<file path="config.mk">
export PLATFORM = asap7
export DESIGN_NAME = dbg_probe_capture_flat
export DESIGN_NICKNAME = d
export VERILOG_FILES = /design/src/rtl/dbg_probe_capture_if.sv /design/src/rtl/dbg_probe_capture.sv /design/src/flat_wrapper.sv
export SDC_FILE = /design/constraint.sdc
export NUM_CORES = 1
export LEC_CHECK = 0
export BUFFER_PORTS_ARGS = -buffer_cell BUFx2_ASAP7_75t_R
export CAP_MARGIN = 10
export CORE_MARGIN = 1
export CORE_UTILIZATION = 45
export CORNER = BC
export CTS_CLUSTER_DIAMETER = 25
export DETAILED_ROUTE_END_ITERATION = 10
export GPL_ROUTABILITY_DRIVEN = 0
export PLACE_DENSITY_LB_ADDON = 0.25
export SYNTH_ARGS = -nofsm -noshare
export SYNTH_HDL_FRONTEND = slang
export SYNTH_SLANG_ARGS = --single-unit
</file>
<file path="constraint.sdc">
# times in ps, capacitances in fF
create_clock -name clk -period 411 [get_ports clk]
set_clock_uncertainty 20 [all_clocks]
set_input_delay 82.2 -clock clk [delete_from_list [all_inputs] [get_ports clk]]
set_output_delay 82.2 -clock clk [all_outputs]
set_load 5 [all_outputs]
</file>
<file path="src/rtl/dbg_probe_capture_if.sv">
// dbg_probe_capture_if: probe/LED debug bus; DBG_VALUE_TRIG_EN adds trig_value
interface dbg_probe_capture_if #(parameter int NCH = 64);
  logic [15:0] sw;
  logic [NCH*16-1:0] probe_bus;
  logic arm;
  logic trig_in;
`ifdef DBG_VALUE_TRIG_EN
  logic [15:0] trig_value;
`endif
  logic [15:0] led_data;
  logic [1:0] cap_state;
  logic trig_seen;
  modport master (
    output sw, probe_bus, arm, trig_in,
`ifdef DBG_VALUE_TRIG_EN
    output trig_value,
`endif
    input led_data, cap_state, trig_seen
  );
  modport slave (
    input sw, probe_bus, arm, trig_in,
`ifdef DBG_VALUE_TRIG_EN
    input trig_value,
`endif
    output led_data, cap_state, trig_seen
  );
endinterface

</file>
<file path="src/rtl/dbg_probe_capture.sv">
// dbg_probe_capture: LED probe mux with triggered trace buffer; DBG_VALUE_TRIG_EN adds value trigger
module dbg_probe_capture #(
  parameter int NCH = 64,
  parameter int DEPTH = 16,
  parameter int AW = 4,
  parameter int POST = 7
) (
  input logic clk,
  input logic rst,
  dbg_probe_capture_if.slave bus
);
  localparam int PRE = DEPTH - 1 - POST;
  typedef enum logic [1:0] {S_IDLE = 2'b00, S_PRE = 2'b01, S_POST = 2'b10, S_DONE = 2'b11} state_t;
  state_t state_q, state_d;
  logic [AW-1:0] wr_ptr_q, wr_ptr_d, trig_ptr_q, trig_ptr_d, post_cnt_q, post_cnt_d;
  logic [AW:0] fill_q, fill_d;
  logic [7:0] cap_ch_q, cap_ch_d;
  logic [15:0] led_q, led_d;
  logic trig_seen_q, trig_seen_d;
  logic [15:0] mem [DEPTH];
  logic [7:0] ch;
  logic [AW-1:0] idx, rd_addr;
  logic [15:0] live, sample, trace;
  logic ch_ok, cap_ok, trig, trig_fire, wr_en;
  assign ch = bus.sw[15:8];
  assign idx = bus.sw[AW-1:0];
  assign ch_ok = {1'b0, ch} < 9'(NCH);
  assign cap_ok = {1'b0, cap_ch_q} < 9'(NCH);
  assign live = ch_ok ? bus.probe_bus[16*int'(ch) +: 16] : '0;
  assign sample = cap_ok ? bus.probe_bus[16*int'(cap_ch_q) +: 16] : '0;
`ifdef DBG_VALUE_TRIG_EN
  assign trig = bus.trig_in | (sample == bus.trig_value);
`else
  assign trig = bus.trig_in;
`endif
  assign trig_fire = !bus.arm && state_q == S_PRE && trig;
  assign wr_en = !bus.arm && (state_q == S_PRE || state_q == S_POST);
  // state register and capture bookkeeping
  always_ff @(posedge clk) begin
    if (rst) begin
      state_q <= S_IDLE;
      wr_ptr_q <= '0;
      trig_ptr_q <= '0;
      post_cnt_q <= '0;
      fill_q <= '0;
      cap_ch_q <= '0;
      led_q <= '0;
      trig_seen_q <= 1'b0;
    end else begin
      state_q <= state_d;
      wr_ptr_q <= wr_ptr_d;
      trig_ptr_q <= trig_ptr_d;
      post_cnt_q <= post_cnt_d;
      fill_q <= fill_d;
      cap_ch_q <= cap_ch_d;
      led_q <= led_d;
      trig_seen_q <= trig_seen_d;
    end
  end
  // trace memory, never reset; fill tracks which entries are valid
  always_ff @(posedge clk) begin
    if (wr_en) mem[wr_ptr_q] <= sample;
  end
  // next state: arm always restarts and beats a same-cycle trigger
  always_comb begin
    state_d = state_q;
    if (bus.arm) state_d = S_PRE;
    else if (trig_fire) state_d = (POST == 0) ? S_DONE : S_POST;
    else if (state_q == S_POST && post_cnt_q == AW'(1)) state_d = S_DONE;
  end
  // capture datapath and LED selection
  always_comb begin
    cap_ch_d = bus.arm ? ch : cap_ch_q;
    wr_ptr_d = bus.arm ? '0 : wr_ptr_q + AW'(wr_en);
    fill_d = bus.arm ? '0 : (wr_en && fill_q != (AW+1)'(DEPTH)) ? fill_q + (AW+1)'(1) : fill_q;
    trig_seen_d = bus.arm ? 1'b0 : (trig_seen_q | trig_fire);
    trig_ptr_d = trig_fire ? wr_ptr_q : trig_ptr_q;
    post_cnt_d = trig_fire ? AW'(POST) : (wr_en && state_q == S_POST) ? post_cnt_q - AW'(1) : post_cnt_q;
    rd_addr = trig_ptr_q - AW'(PRE) + idx;
    trace = (state_q == S_DONE && {1'b0, idx} >= (AW+1)'(DEPTH) - fill_q) ? mem[rd_addr] : '0;
    led_d = (bus.sw[7:6] == 2'b10) ? {state_q, trig_seen_q, 5'b0, cap_ch_q} :
            !ch_ok ? bus.sw :
            (bus.sw[7:6] == 2'b11) ? led_q :
            (bus.sw[7:6] == 2'b01) ? trace : live;
  end
  assign bus.led_data = led_q;
  assign bus.cap_state = state_q;
  assign bus.trig_seen = trig_seen_q;
endmodule

</file>
<file path="src/flat_wrapper.sv">
// flat-port wrapper written by rule: the top's interface ports become plain ports
module dbg_probe_capture_flat 
#(
  parameter int NCH = 64,
  parameter int DEPTH = 16,
  parameter int AW = 4,
  parameter int POST = 7
)
  (clk, rst, bus_sw, bus_probe_bus, bus_arm, bus_trig_in, bus_led_data, bus_cap_state, bus_trig_seen);
  dbg_probe_capture_if #(.NCH(NCH)) bus_i ();
  input logic clk;
  input logic rst;
  input wire logic [$bits(bus_i.sw)-1:0] bus_sw;
  input wire logic [$bits(bus_i.probe_bus)-1:0] bus_probe_bus;
  input wire logic [$bits(bus_i.arm)-1:0] bus_arm;
  input wire logic [$bits(bus_i.trig_in)-1:0] bus_trig_in;
  output wire logic [$bits(bus_i.led_data)-1:0] bus_led_data;
  output wire logic [$bits(bus_i.cap_state)-1:0] bus_cap_state;
  output wire logic [$bits(bus_i.trig_seen)-1:0] bus_trig_seen;
  assign bus_i.sw = bus_sw;
  assign bus_i.probe_bus = bus_probe_bus;
  assign bus_i.arm = bus_arm;
  assign bus_i.trig_in = bus_trig_in;
  assign bus_led_data = bus_i.led_data;
  assign bus_cap_state = bus_i.cap_state;
  assign bus_trig_seen = bus_i.trig_seen;
  dbg_probe_capture #(.NCH(NCH), .DEPTH(DEPTH), .AW(AW), .POST(POST)) u_core (.clk(clk), .rst(rst), .bus(bus_i));
endmodule
</file>
==> qor.yml, run 1 <==
critical_path:
  crit_family: "compound AO/OA/AOI/OAI gates"
  slowest_stage_delay_cp_ps: 68
  path_cells: "BUFx6f, OA211x2, OR3x1, AO21x1, OA211x2, OR3x2, AO21x1, BUFx6f, OAI21x1"
  critical_path_buffer_and_inverter_count: 2
  worst_r2r_endpoint: "u_core.mem[8][8]"
  startpoint_of_the_worst_setup_timing_path: "u_core.cap_ch_q[0]"
  critical_path_peak_fanout: 64
  endpoint_kind: "flip-flop"
  worst_setup_path_start_kind: "flip-flop"
  critical_path_cell_count: 9
  ff2ff_setup_slack_ps: -12
  timing.setup.critical_path_class: "reg2reg"
  regToRegStartpoint: "u_core.cap_ch_q[0]"
  crit_end: "u_core.mem[8][8]"
  data_arrival_time_of_the_worst_path_ps: 455
  critPathSlowestCell: "OA211x2_ASAP7_75t_R"
  worst_endpoint_required_time_ps: 444
  r2r_cells: 9
synthesis:
  number_of_distinct_library_cells_after_synthesis: 40
  synth.area.top_cells: "OA211x2_ASAP7_75t_R 23%, NAND2x1_ASAP7_75t_R 17%, DFFHQNx1_ASAP7_75t_R 15%"
  synth-seq-cells: 300
  synthMostInstantiatedCell: "OA211x2_ASAP7_75t_R"
  synthFlopType: "DFFHQNx1_ASAP7_75t_R"
  avgSynthCellArea_um2: 0.0999
  post-synth-top-area-fraction_pct: 22.6
  async_flop_share_pct: 0
  yosys.area_share.adder_pct: 0.0594
  synth_simple_gate_area_share_pct: 32.8
  synth_compound_gate_area_share_pct: 36.5
  synthTopCellsByCount: "1093 x OA211x2_ASAP7_75t_R, 1091 x NAND2x1_ASAP7_75t_R, 845 x INVx1_ASAP7_75t_R"
  synth_net_count: 6701
  yosysSeqAreaShare_pct: 15.5
  post_synth_xor_area_fraction_pct: 0.397
  postSynthCellCount: 5656
  yosys_warnings: 1
  dominant_combinational_cell_family_by_area_after_synthesis: "compound AO/OA/AOI/OAI gates"
  mappedNetlistArea_um2: 565
  synth_top_cell_by_area: "OA211x2_ASAP7_75t_R"
timing:
  relSlewSlack_pct: 36.0
  finalHoldViolations: 0
  final_period_minus_worst_setup_slack_ps: 423
  setup_ws_final_ps: -11.7
  timing_worst_slew_pin_value_ps: 205
  report.final.slew_viol_count: 0
  setup_total_negative_slack_ps: -106
  finalCritPeriodShare_pct: 103
  timing.final.setup_violations: 16
  worst_hold_slack_ps: 14.6
  timing.fmax_mhz: 2370
  grt_setup_unrepaired: "false"
grt:
  grt_pass1_wl_um: 34400
  groute.usage.overall_pct: 20.8
  grt_pass1_vias: 50800
  grt_overflow_total: 0
  largest_net_degree_at_the_start_of_global_routing: 88
cells_and_area:
  fillers: 7284
  synthToLayoutAreaGrowth_pct: 12.9
  num_antenna_cells: 0
  nets_final: 7450
  layout-drive-gt1-share_pct: 41.1
floorplanning:
  dieArea_mm2: 0.00140
  io-pin-count: 1063
  num_rows: 130
  initial_core_utilization_pct: 45.5
  design.core.area_mm2: 0.00124
  floorplan.die.height_um: 37.4
  die_width_um: 37.4
clock_network:
  numCtsBuffers: 17
  cts_sinks: 300
  clock_pin_slew_on_the_worst_setup_and_hold_paths_ps: 17
  clkLatencyLatePin_ps: 71
  ctsLongestPathBuffers: 3
  clock_tree.root_cell: "BUFx8_ASAP7_75t_R"
  tritoncts: "built"
  hold_buf_cts: 0
  clock_tree.htree_level_count: 1
power_and_ir_drop:
  power.ir.vdd_worst_mv: 3.99
  static-leakage-power_nw: 431
  pwr_density_cell_mw_per_mm2: 6520
detailed_routing:
  routed_wl_um: 25700
  via_count: 61000
  drt_iter0_markers: 1754
  wl_per_cell_um: 3.82
  route.antenna.remaining_nets: 0
  drc: 0
  drt_pre_antenna_iters: 6
  post_drt_via_cell_ratio: 9.05
job:
  max_cap_viol_count: 0
hold_path:
  hold_path.class: "reg2reg"
placed_design:
  placed_wire_length_estimate_after_detailed_placement_um: 20500
  buffers_on_ports: 1062
run_status:
  violated_checks: "negative setup slack"
  outcome: "finished with violations"
[worst reg2reg max path: stages, from the launching register on]
cell	delay, ps
DFFHQNx3_ASAP7_75t_R	63
BUFx6f_ASAP7_75t_R	24
OA211x2_ASAP7_75t_R	121
OR3x1_ASAP7_75t_R	24
AO21x1_ASAP7_75t_R	21
OA211x2_ASAP7_75t_R	28
OR3x2_ASAP7_75t_R	33
AO21x1_ASAP7_75t_R	35
BUFx6f_ASAP7_75t_R	25
OAI21x1_ASAP7_75t_R	14
[power breakdown]
| part | leakage [nW] | internal (mW) | switching [mW] |
|---|---|---|---|
| Clock | 6.20 | 0.410 | 0.408 |
| Combinational | 383 | 1.01 | 1.11 |
| Sequential | 41.2 | 1.17 | 0.0385 |
[metal layers]
metal  up-vias  track usage, %  wire, µm
M4        1128            13.6      5420
M3        6845            37.1     10800
M2       31800            43.6      7580
M6          10           0.459        96
M5          50            8.30      1870
M7           -          0.0119         2
M1       21200               -         -
[repair_timing]
action,4_1_cts,5_1_grt
setup buffers,0,2
resized for setup,0,2
setup endpoints to repair,0,54
[area by class of cell]
cell class                      count  area (µm²)  area share [%]
Timing Repair Buffer             1295         102            16.1
Sequential cell                   300        87.6            13.7
Clock buffer                       24        5.98           0.938
Tap cell                          326        9.51            1.49
Inverter                          846        37.2            5.83
Multi-Input combinational cell   3945         394            61.8
Clock inverter                      5       0.700           0.110
[how the worst min path moves through the flow]
stage	slack, ps	startpoint	cells past startpoint	to
after global routing	15	u_core.mem[2][15]	1	u_core.mem[2][15]
after floorplan	13	u_core.mem[1][1]	1	u_core.mem[1][1]
after CTS	15	u_core.mem[4][15]	1	u_core.mem[4][15]
after detailed placement	15	u_core.mem[4][15]	1	u_core.mem[4][15]
after global placement	14	u_core.mem[1][5]	1	u_core.mem[1][5]
final	15	u_core.mem[4][15]	1	u_core.mem[4][15]
[cells in the final DEF, fill, tap and decap left out, types with 71 or more instances in the layout]
cell type             instances
NOR2x1_ASAP7_75t_R          136
BUFx6f_ASAP7_75t_R           71
OA21x2_ASAP7_75t_R           75
DFFHQNx1_ASAP7_75t_R        297
BUFx2_ASAP7_75t_R          1062
OA211x2_ASAP7_75t_R        1093
BUFx3_ASAP7_75t_R           161
AO21x1_ASAP7_75t_R          413
OR3x1_ASAP7_75t_R           394
OR5x1_ASAP7_75t_R            95
NAND2x1_ASAP7_75t_R        1091
OAI21x1_ASAP7_75t_R         127
INVx1_ASAP7_75t_R           837
OAI22x1_ASAP7_75t_R          82
AND3x1_ASAP7_75t_R          211
[flip-flops by register name (all words and copies together) (netlist names)]
register / cells
u_core.mem: 256
u_core.bus.led_data: 16
u_core.cap_ch_q: 8
u_core.fill_q: 5
u_core.post_cnt_q: 4
u_core.trig_ptr_q: 4
u_core.wr_ptr_q: 4
u_core.bus.cap_state: 2
u_core.bus.trig_seen: 1
[kinds of logic (layout without fill, tap and decap cells)]
logic type	Yosys count	count (layout)
AOI/OAI and AO/OA	1854	1854
xor gates and xnor gates	14	14
adders and majority gates	2	2
buffers and inverters	1411	2170
and+or+nand+nor	2075	2075
DFF	300	300
[through the flow]
stage	total power [mW]	std cells	instance area (µm²)	util (%)	setup slack [ps]
final	4.15	6741	638	51.4	-11.7
after global routing	4.22	6741	638	51.4	4.90
after CTS	4.10	6739	637	51.3	23.2
after detailed placement	3.32	6710	631	50.8	-19.0
after global placement	3.31	6710	631	50.8	-18.0
after floorplan	2.81	5656	565	-	28.8
No activity file was read; power rests on OpenSTA's default activity.
==> run 2: changes to the inputs <==
--- a/config.mk
+++ b/config.mk
@@ -17,3 +17,4 @@
 export SYNTH_ARGS = -nofsm -noshare
 export SYNTH_HDL_FRONTEND = slang
 export SYNTH_SLANG_ARGS = --single-unit
+export TNS_END_PERCENT = 1
==> qor.yml, run 2 (synthesis gave the netlist of run 1 again) <==
run_status:
  outcome: "finished with violations"
  violated_checks: "negative setup slack"
grt:
  groute.usage.overall_pct: 20.8  # unchanged
  largest_net_degree_at_the_start_of_global_routing: 88  # unchanged
  grt_pass1_vias: 50800  # unchanged
  grt_pass1_wl_um: 34400  # unchanged
  grt_overflow_total: 0  # unchanged
cells_and_area:
  largest_reg_flops: 256  # unchanged
  layout-drive-gt1-share_pct: 41.1  # about the same
  num_antenna_cells: 0  # unchanged
  top_register: "u_core.mem"
  finalCoreUtilization_pct: 51.3  # about the same
  final-instance-count-excl-fill: 6739  # -0.030%
  layout.cells.most_common: "OA211x2_ASAP7_75t_R"
  final_design_area_no_fill_um2: 637  # about the same
  nets_final: 7448  # -0.027%
  synthToLayoutAreaGrowth_pct: 12.8  # about the same
  most-common-layout-cells: "1093 x OA211x2_ASAP7_75t_R, 1091 x NAND2x1_ASAP7_75t_R, 1062 x BUFx2_ASAP7_75t_R"
floorplanning:
  dieArea_mm2: 0.00140  # unchanged
  die_width_um: 37.4  # unchanged
  floorplan.die.height_um: 37.4  # unchanged
  num_rows: 130  # unchanged
  design.core.area_mm2: 0.00124  # unchanged
  io-pin-count: 1063  # unchanged
  initial_core_utilization_pct: 45.5  # unchanged
clock_network:
  numCtsBuffers: 17  # unchanged
  clock_tree.htree_level_count: 1  # unchanged
  ctsResizeCount: 0  # unchanged
  cts_sinks: 300  # unchanged
  hold_buf_cts: 0  # unchanged
  clkLatencyLatePin_ps: 69  # -2 ps
  clock_pin_slew_on_the_worst_setup_and_hold_paths_ps: 18  # about the same
  tritoncts: "built"
  ctsLongestPathBuffers: 3  # unchanged
  cts.repair_timing.setup_buffer_count: 0  # unchanged
  clock_tree.root_cell: "BUFx8_ASAP7_75t_R"
detailed_routing:
  route.antenna.remaining_nets: 0  # unchanged
  drc: 0  # unchanged
  m4_length_um: 5420  # about the same
  wirelength_m2_um: 7580  # about the same
  via_count: 60800  # -0.38%
  post_drt_via_cell_ratio: 9.02  # -0.35%
  drt_pre_antenna_iters: 5  # -1
  drt_iter0_markers: 1803  # +2.8%
  m3WireLength_um: 10800  # +0.14%
  wl_per_cell_um: 3.82  # about the same
  routed_wl_um: 25700  # unchanged
power_and_ir_drop:
  static-leakage-power_nw: 431  # about the same
  pwr_density_cell_mw_per_mm2: 6510  # about the same
  power.ir.vdd_worst_mv: 4.02  # +0.59%
  pwr_total_mw: 4.15  # about the same
critical_path:
  critical_path_peak_fanout: 64  # unchanged
  slowest_stage_delay_cp_ps: 64  # -5 ps
  timing.setup.critical_path_class: "reg2reg"
  worst_setup_path_start_kind: "flip-flop"
  startpoint_of_the_worst_setup_timing_path: "u_core.cap_ch_q[0]"
  data_arrival_time_of_the_worst_path_ps: 445  # -10 ps
  worst_endpoint_required_time_ps: 444  # about the same
  endpoint_kind: "flip-flop"
  path_cells: "BUFx6f, OA211x2, OR3x1, AO21x1, OA211x2, OR3x2, AO21x1, BUFx6f, OAI21x1"
  regToRegStartpoint: "u_core.cap_ch_q[0]"
  critPathSlowestCell: "DFFHQNx3_ASAP7_75t_R"
timing:
  timing_worst_slew_pin_value_ps: 217  # +12.4 ps
  finalHoldViolations: 0  # unchanged
  setup_ws_final_ps: -1.01  # +10.7 ps
  report.final.slew_viol_count: 0  # unchanged
  relSlewSlack_pct: 32.1  # -3.9 points
  timing.fmax_mhz: 2430  # +2.6%
  timing.final.setup_violations: 1  # -15
  final_period_minus_worst_setup_slack_ps: 412  # -10.7 ps
  finalCritPeriodShare_pct: 100  # -2.6 points
  grt_setup_unrepaired: "false"
placed_design:
  buffers_on_ports: 1062  # unchanged
  post-place-ws_ps: -19.0  # unchanged
  placed_wire_length_estimate_after_detailed_placement_um: 20500  # unchanged
  placed_area_um2: 631  # unchanged
  placed_cells_incl_taps: 6710  # unchanged
hold_path:
  hold_path.class: "reg2reg"
  hp-start: "u_core.mem[4][15]"
job:
  max_cap_viol_count: 0  # unchanged
[run 2: where the power goes]
part	total [mW]	internal (mW)	switching [mW]
Sequential	1.21	1.17	0.0386
Clock	0.819	0.410	0.409
Combinational	2.12	1.01	1.11
Total	4.15	2.59	1.56
[run 2: path summary, 6_finish.rpt]
path,cells past startpoint,endpoint,slack (ps)
setup / recovery,9,u_core.mem[8][8],-1
hold / removal,1,u_core.mem[4][15],15
hold reg to reg,1,u_core.mem[4][15],15
setup reg to reg,9,u_core.mem[8][8],-1
[run 2: critical path, delay by kind of cell (launching register included)]
| kind | cells | cell delay, ps |
|---|---|---|
| flip-flops | 1 | 64 |
| AND/OR/NAND/NOR | 2 | 56 |
| AO/OA/AOI/OAI | 5 | 155 |
| buffers and inverters | 2 | 50 |
[run 2: metrics by stage]
stage          setup TNS [ps]  hold slack [ps]
6_report                -1.01             14.8
3_5_place_dp             -188             14.5
4_1_cts                     0             14.7
3_3_place_gp             -152             14.3
5_1_grt                     0             15.2
2_1_floorplan               0             13.4
[run 2: final cells by class]
type | instances | area, µm²
Fill cell | 7286 | 604
Multi-Input combinational cell | 3945 | 394
Timing Repair Buffer | 1293 | 102
Sequential cell | 300 | 87.6
Inverter | 846 | 37.2
Tap cell | 326 | 9.51
Clock buffer | 24 | 5.98
Clock inverter | 5 | 0.700
[run 2: per-layer routing]
metal  global-route usage, %  up-vias  part of all wire, %
M4                      13.6     1086                   21
M2                      43.6    31600                   29
M1                         -    21200                    -
M3                      37.1     6837                   42
M5                      8.30       46                  7.3
M6                     0.459       10                 0.32
M7                    0.0119        -               0.0078
==> run 3: changes to the inputs <==
--- a/config.mk
+++ b/config.mk
@@ -5,12 +5,14 @@
 export SDC_FILE = /design/constraint.sdc
 export NUM_CORES = 1
 export LEC_CHECK = 0
+export ABC_AREA = 1
 export BUFFER_PORTS_ARGS = -buffer_cell BUFx2_ASAP7_75t_R
 export CAP_MARGIN = 10
 export CORE_MARGIN = 1
 export CORE_UTILIZATION = 45
 export CORNER = BC
 export CTS_CLUSTER_DIAMETER = 25
+export CTS_CLUSTER_SIZE = 20
 export DETAILED_ROUTE_END_ITERATION = 10
 export GPL_ROUTABILITY_DRIVEN = 0
 export PLACE_DENSITY_LB_ADDON = 0.25
==> qor.yml, run 3 <==
run_status:
  outcome: "finished with violations"
  violated_checks: "negative setup slack"
timing:
  timing.fmax_mhz: 2400  # -1.2%
  finalCritPeriodShare_pct: 101  # +1.2 points
  timing.final.setup_violations: 21  # +20
  setup_total_negative_slack_ps: -61.7  # -60.7 ps
  setup_ws_final_ps: -5.85  # -4.84 ps
  final_period_minus_worst_setup_slack_ps: 417  # +4.84 ps
  grt_setup_unrepaired: "false"
  report.final.slew_viol_count: 0  # unchanged
  timing_worst_slew_pin_value_ps: 252  # +35.2 ps
  finalHoldViolations: 0  # unchanged
  relSlewSlack_pct: 21.1  # -11 points
synthesis:
  post-synth-top-area-fraction_pct: 18.0  # -4.6 points
  synth_net_count: 6955  # +3.8%
  synthFlopType: "DFFHQNx1_ASAP7_75t_R"
  synth.area.top_cells: "AOI21x1_ASAP7_75t_R 18%, AO21x1_ASAP7_75t_R 18%, DFFHQNx1_ASAP7_75t_R 14%"
  avgSynthCellArea_um2: 0.103  # +2.9%
  mappedNetlistArea_um2: 607  # +7.5%
  synth_top_cell_by_area: "AOI21x1_ASAP7_75t_R"
  yosysSeqAreaShare_pct: 14.4  # -1.1 points
  number_of_distinct_library_cells_after_synthesis: 37  # -7.5%
  yosys_warnings: 1  # unchanged
  synth-seq-cells: 300  # unchanged
  synthTopCellsByCount: "1237 x AO21x1_ASAP7_75t_R, 937 x AOI21x1_ASAP7_75t_R, 638 x INVx1_ASAP7_75t_R"
  async_flop_share_pct: 0  # unchanged
  synthMostInstantiatedCell: "AO21x1_ASAP7_75t_R"
  postSynthCellCount: 5910  # +4.5%
placed_design:
  placed_cells_incl_taps: 6987  # +4.1%
  post-place-ws_ps: 16.1  # +35.1 ps
  buffers_on_ports: 1062  # unchanged
  placed_wire_length_estimate_after_detailed_placement_um: 22000  # +7.6%
  placed_area_um2: 676  # +7.1%
power_and_ir_drop:
  pwr_density_cell_mw_per_mm2: 6610  # +1.4%
  static-leakage-power_nw: 398  # -7.5%
  power.ir.vdd_worst_mv: 3.90  # -3.0%
detailed_routing:
  route.antenna.remaining_nets: 0  # unchanged
  drc: 0  # unchanged
  wl_per_cell_um: 3.96  # +3.6%
  drt_pre_antenna_iters: 5  # unchanged
  post_drt_via_cell_ratio: 8.94  # -0.85%
  routed_wl_um: 27700  # +7.8%
  via_count: 62700  # +3.1%
  drt_iter0_markers: 1403  # -22%
critical_path:
  worst_endpoint_required_time_ps: 447  # +3 ps
  worst_setup_path_start_kind: "flip-flop"
  crit_family: "compound AO/OA/AOI/OAI gates"
  path_cells: "INVx6, BUFx6f, OA21x2, OAI21x1, AO21x1, AND3x1, OAI21x1, AOI21x1, OAI21x1, BUFx6f, AOI21x1"
  startpoint_of_the_worst_setup_timing_path: "u_core.cap_ch_q[0]"
  crit_path_frequent_cell: "OAI21x1_ASAP7_75t_R"
  endpoint_kind: "flip-flop"
  timing.setup.critical_path_class: "reg2reg"
  regToRegStartpoint: "u_core.cap_ch_q[0]"
  r2r_cells: 11  # +2
  ff2ff_setup_slack_ps: -6  # -5 ps
  slowest_stage_delay_cp_ps: 69  # +6 ps
  worst_r2r_endpoint: "u_core.mem[8][9]"
  data_arrival_time_of_the_worst_path_ps: 453  # +8 ps
  critical_path_peak_fanout: 49  # -23%
  critPathSlowestCell: "DFFHQNx3_ASAP7_75t_R"
  critical_path_buffer_and_inverter_count: 3  # +1
cells_and_area:
  most-common-layout-cells: "1237 x AO21x1_ASAP7_75t_R, 1064 x BUFx2_ASAP7_75t_R, 937 x AOI21x1_ASAP7_75t_R"
  nets_final: 7714  # +3.6%
  layout-drive-gt1-share_pct: 30.7  # -10 points
  layout.cells.most_common: "AO21x1_ASAP7_75t_R"
  final_design_area_no_fill_um2: 682  # +6.9%
  final-instance-count-excl-fill: 7011  # +4.0%
  fillers: 7662  # +5.2%
  synthToLayoutAreaGrowth_pct: 12.2
  top_register: "u_core.mem"
  largest_reg_flops: 256  # unchanged
  num_antenna_cells: 0  # unchanged
  finalCoreUtilization_pct: 51.0  # -0.34 points
  seqCellArea_um2: 87.6  # about the same
  multi_input_comb_area_um2: 442  # +12%
grt:
  grt_overflow_total: 0  # unchanged
  largest_net_degree_at_the_start_of_global_routing: 76  # -14%
  grt_pass1_wl_um: 37300  # +8.4%
  grt_pass1_vias: 53600  # +5.5%
  groute.usage.overall_pct: 21.2  # +0.44 points
floorplanning:
  design.core.area_mm2: 0.00134  # +7.7%
  num_rows: 135  # +3.8%
  io-pin-count: 1063  # unchanged
  floorplan.die.height_um: 38.7  # +3.5%
  die_width_um: 38.7  # +3.5%
  initial_core_utilization_pct: 45.5  # -0.056 points
  dieArea_mm2: 0.00150  # +7.1%
hold_path:
  hold_end: "u_core.cap_ch_q[6]"
  hold_path.class: "in2reg"
  worstHoldPathCells: 2  # +1
  hp-start: "bus_sw[14]"
clock_network:
  hold_buf_cts: 0  # unchanged
  ctsLongestPathBuffers: 3  # unchanged
  clock_pin_slew_on_the_worst_setup_and_hold_paths_ps: 15  # -3 ps
  clock_tree.htree_level_count: 1  # unchanged
  tritoncts: "built"
  cts.repair_timing.setup_buffer_count: 0  # unchanged
  cts_sinks: 300  # unchanged
  numCtsBuffers: 18  # +1
  clock_tree.root_cell: "BUFx8_ASAP7_75t_R"
  clkLatencyLatePin_ps: 71  # +2 ps
  ctsResizeCount: 0  # unchanged
job:
  max_cap_viol_count: 0  # unchanged
==> run 3: cell types whose count changed after synthesis, moves of 63 or more <==
cell                 before   now
INVx1_ASAP7_75t_R       845   638
AOI21x1_ASAP7_75t_R      11   937
NAND2x1_ASAP7_75t_R    1091   378
OA211x2_ASAP7_75t_R    1093    17
OAI21x1_ASAP7_75t_R     127   549
AND2x2_ASAP7_75t_R       33   186
OAI22x1_ASAP7_75t_R      82    19
OR3x1_ASAP7_75t_R       394     4
AO21x1_ASAP7_75t_R      415  1237
OR5x1_ASAP7_75t_R        95     0
NOR2x1_ASAP7_75t_R      137   328
OA21x2_ASAP7_75t_R       75   411
==> run 3: power breakdown <==
| part | switching [mW] | internal, mW |
|---|---|---|
| logic | 1.45 | 1.05 |
| clock network | 0.408 | 0.388 |
| registers | 0.0381 | 1.17 |
| total | 1.89 | 2.61 |
==> run 3: per-layer routing <==
metal | share of wire [%] | track usage, % | up-vias | wire (µm)
M5 | 8.2 | 9.61 | 52 | 2290
M2 | 29 | 42.8 | 33300 | 8080
M7 | 0.24 | 0.583 | - | 67
M4 | 17 | 10.3 | 1227 | 4720
M6 | 0.38 | 0.909 | 28 | 105
M3 | 45 | 40.7 | 6445 | 12500
M1 | - | - | 21600 | -
==> run 3: layout make-up <==
class                           instances  area share, %
Sequential cell                       300           12.9
Inverter                              651           4.25
Multi-Input combinational cell       4380           64.8
Clock inverter                          1         0.0556
Clock buffer                           23          0.836
Tap cell                              338           1.45
Timing Repair Buffer                 1318           15.8
==> run 3: through the flow <==
stage	power (mW)	hold slack, ps
after floorplan	3.09	16.5
after global placement	3.67	17.4
after detailed placement	3.69	17.8
after CTS	4.44	14.5
after global routing	4.57	15.6
final	4.50	18.5
==> run 3: cell families after synthesis <==
group / Yosys count / share of synthesized area [%]
xor+xnor: 7 / 0.185
fa+ha+maj: 3 / 0.0768
buf+inv: 1230 / 12.9
compound gates: 3237 / 55.9
simple gates: 1133 / 16.5
flops: 300 / 14.4
==> run 3: how the worst max path moves through the flow <==
| stage | end | slack (ps) | cells after the start |
|---|---|---|---|
| 3_5_place_dp | u_core.bus.led_data[2] | 16 | 14 |
| 5_1_grt | u_core.mem[3][13] | 5 | 12 |
| 2_1_floorplan | u_core.bus.led_data[13] | 90 | 12 |
| 3_3_place_gp | u_core.bus.led_data[2] | 17 | 14 |
| 4_1_cts | u_core.mem[4][13] | 38 | 12 |
| 6_report | u_core.mem[8][9] | -6 | 11 |
==> run 3: worst reg2reg max path, stage by stage (launching register included) <==
cell and delay [ps]:
DFFHQNx3_ASAP7_75t_R 69, INVx6_ASAP7_75t_R 25, BUFx6f_ASAP7_75t_R 52, OA21x2_ASAP7_75t_R 88, OAI21x1_ASAP7_75t_R 6, AO21x1_ASAP7_75t_R 17
AND3x1_ASAP7_75t_R 20, OAI21x1_ASAP7_75t_R 19, AOI21x1_ASAP7_75t_R 23, OAI21x1_ASAP7_75t_R 21, BUFx6f_ASAP7_75t_R 29, AOI21x1_ASAP7_75t_R 14
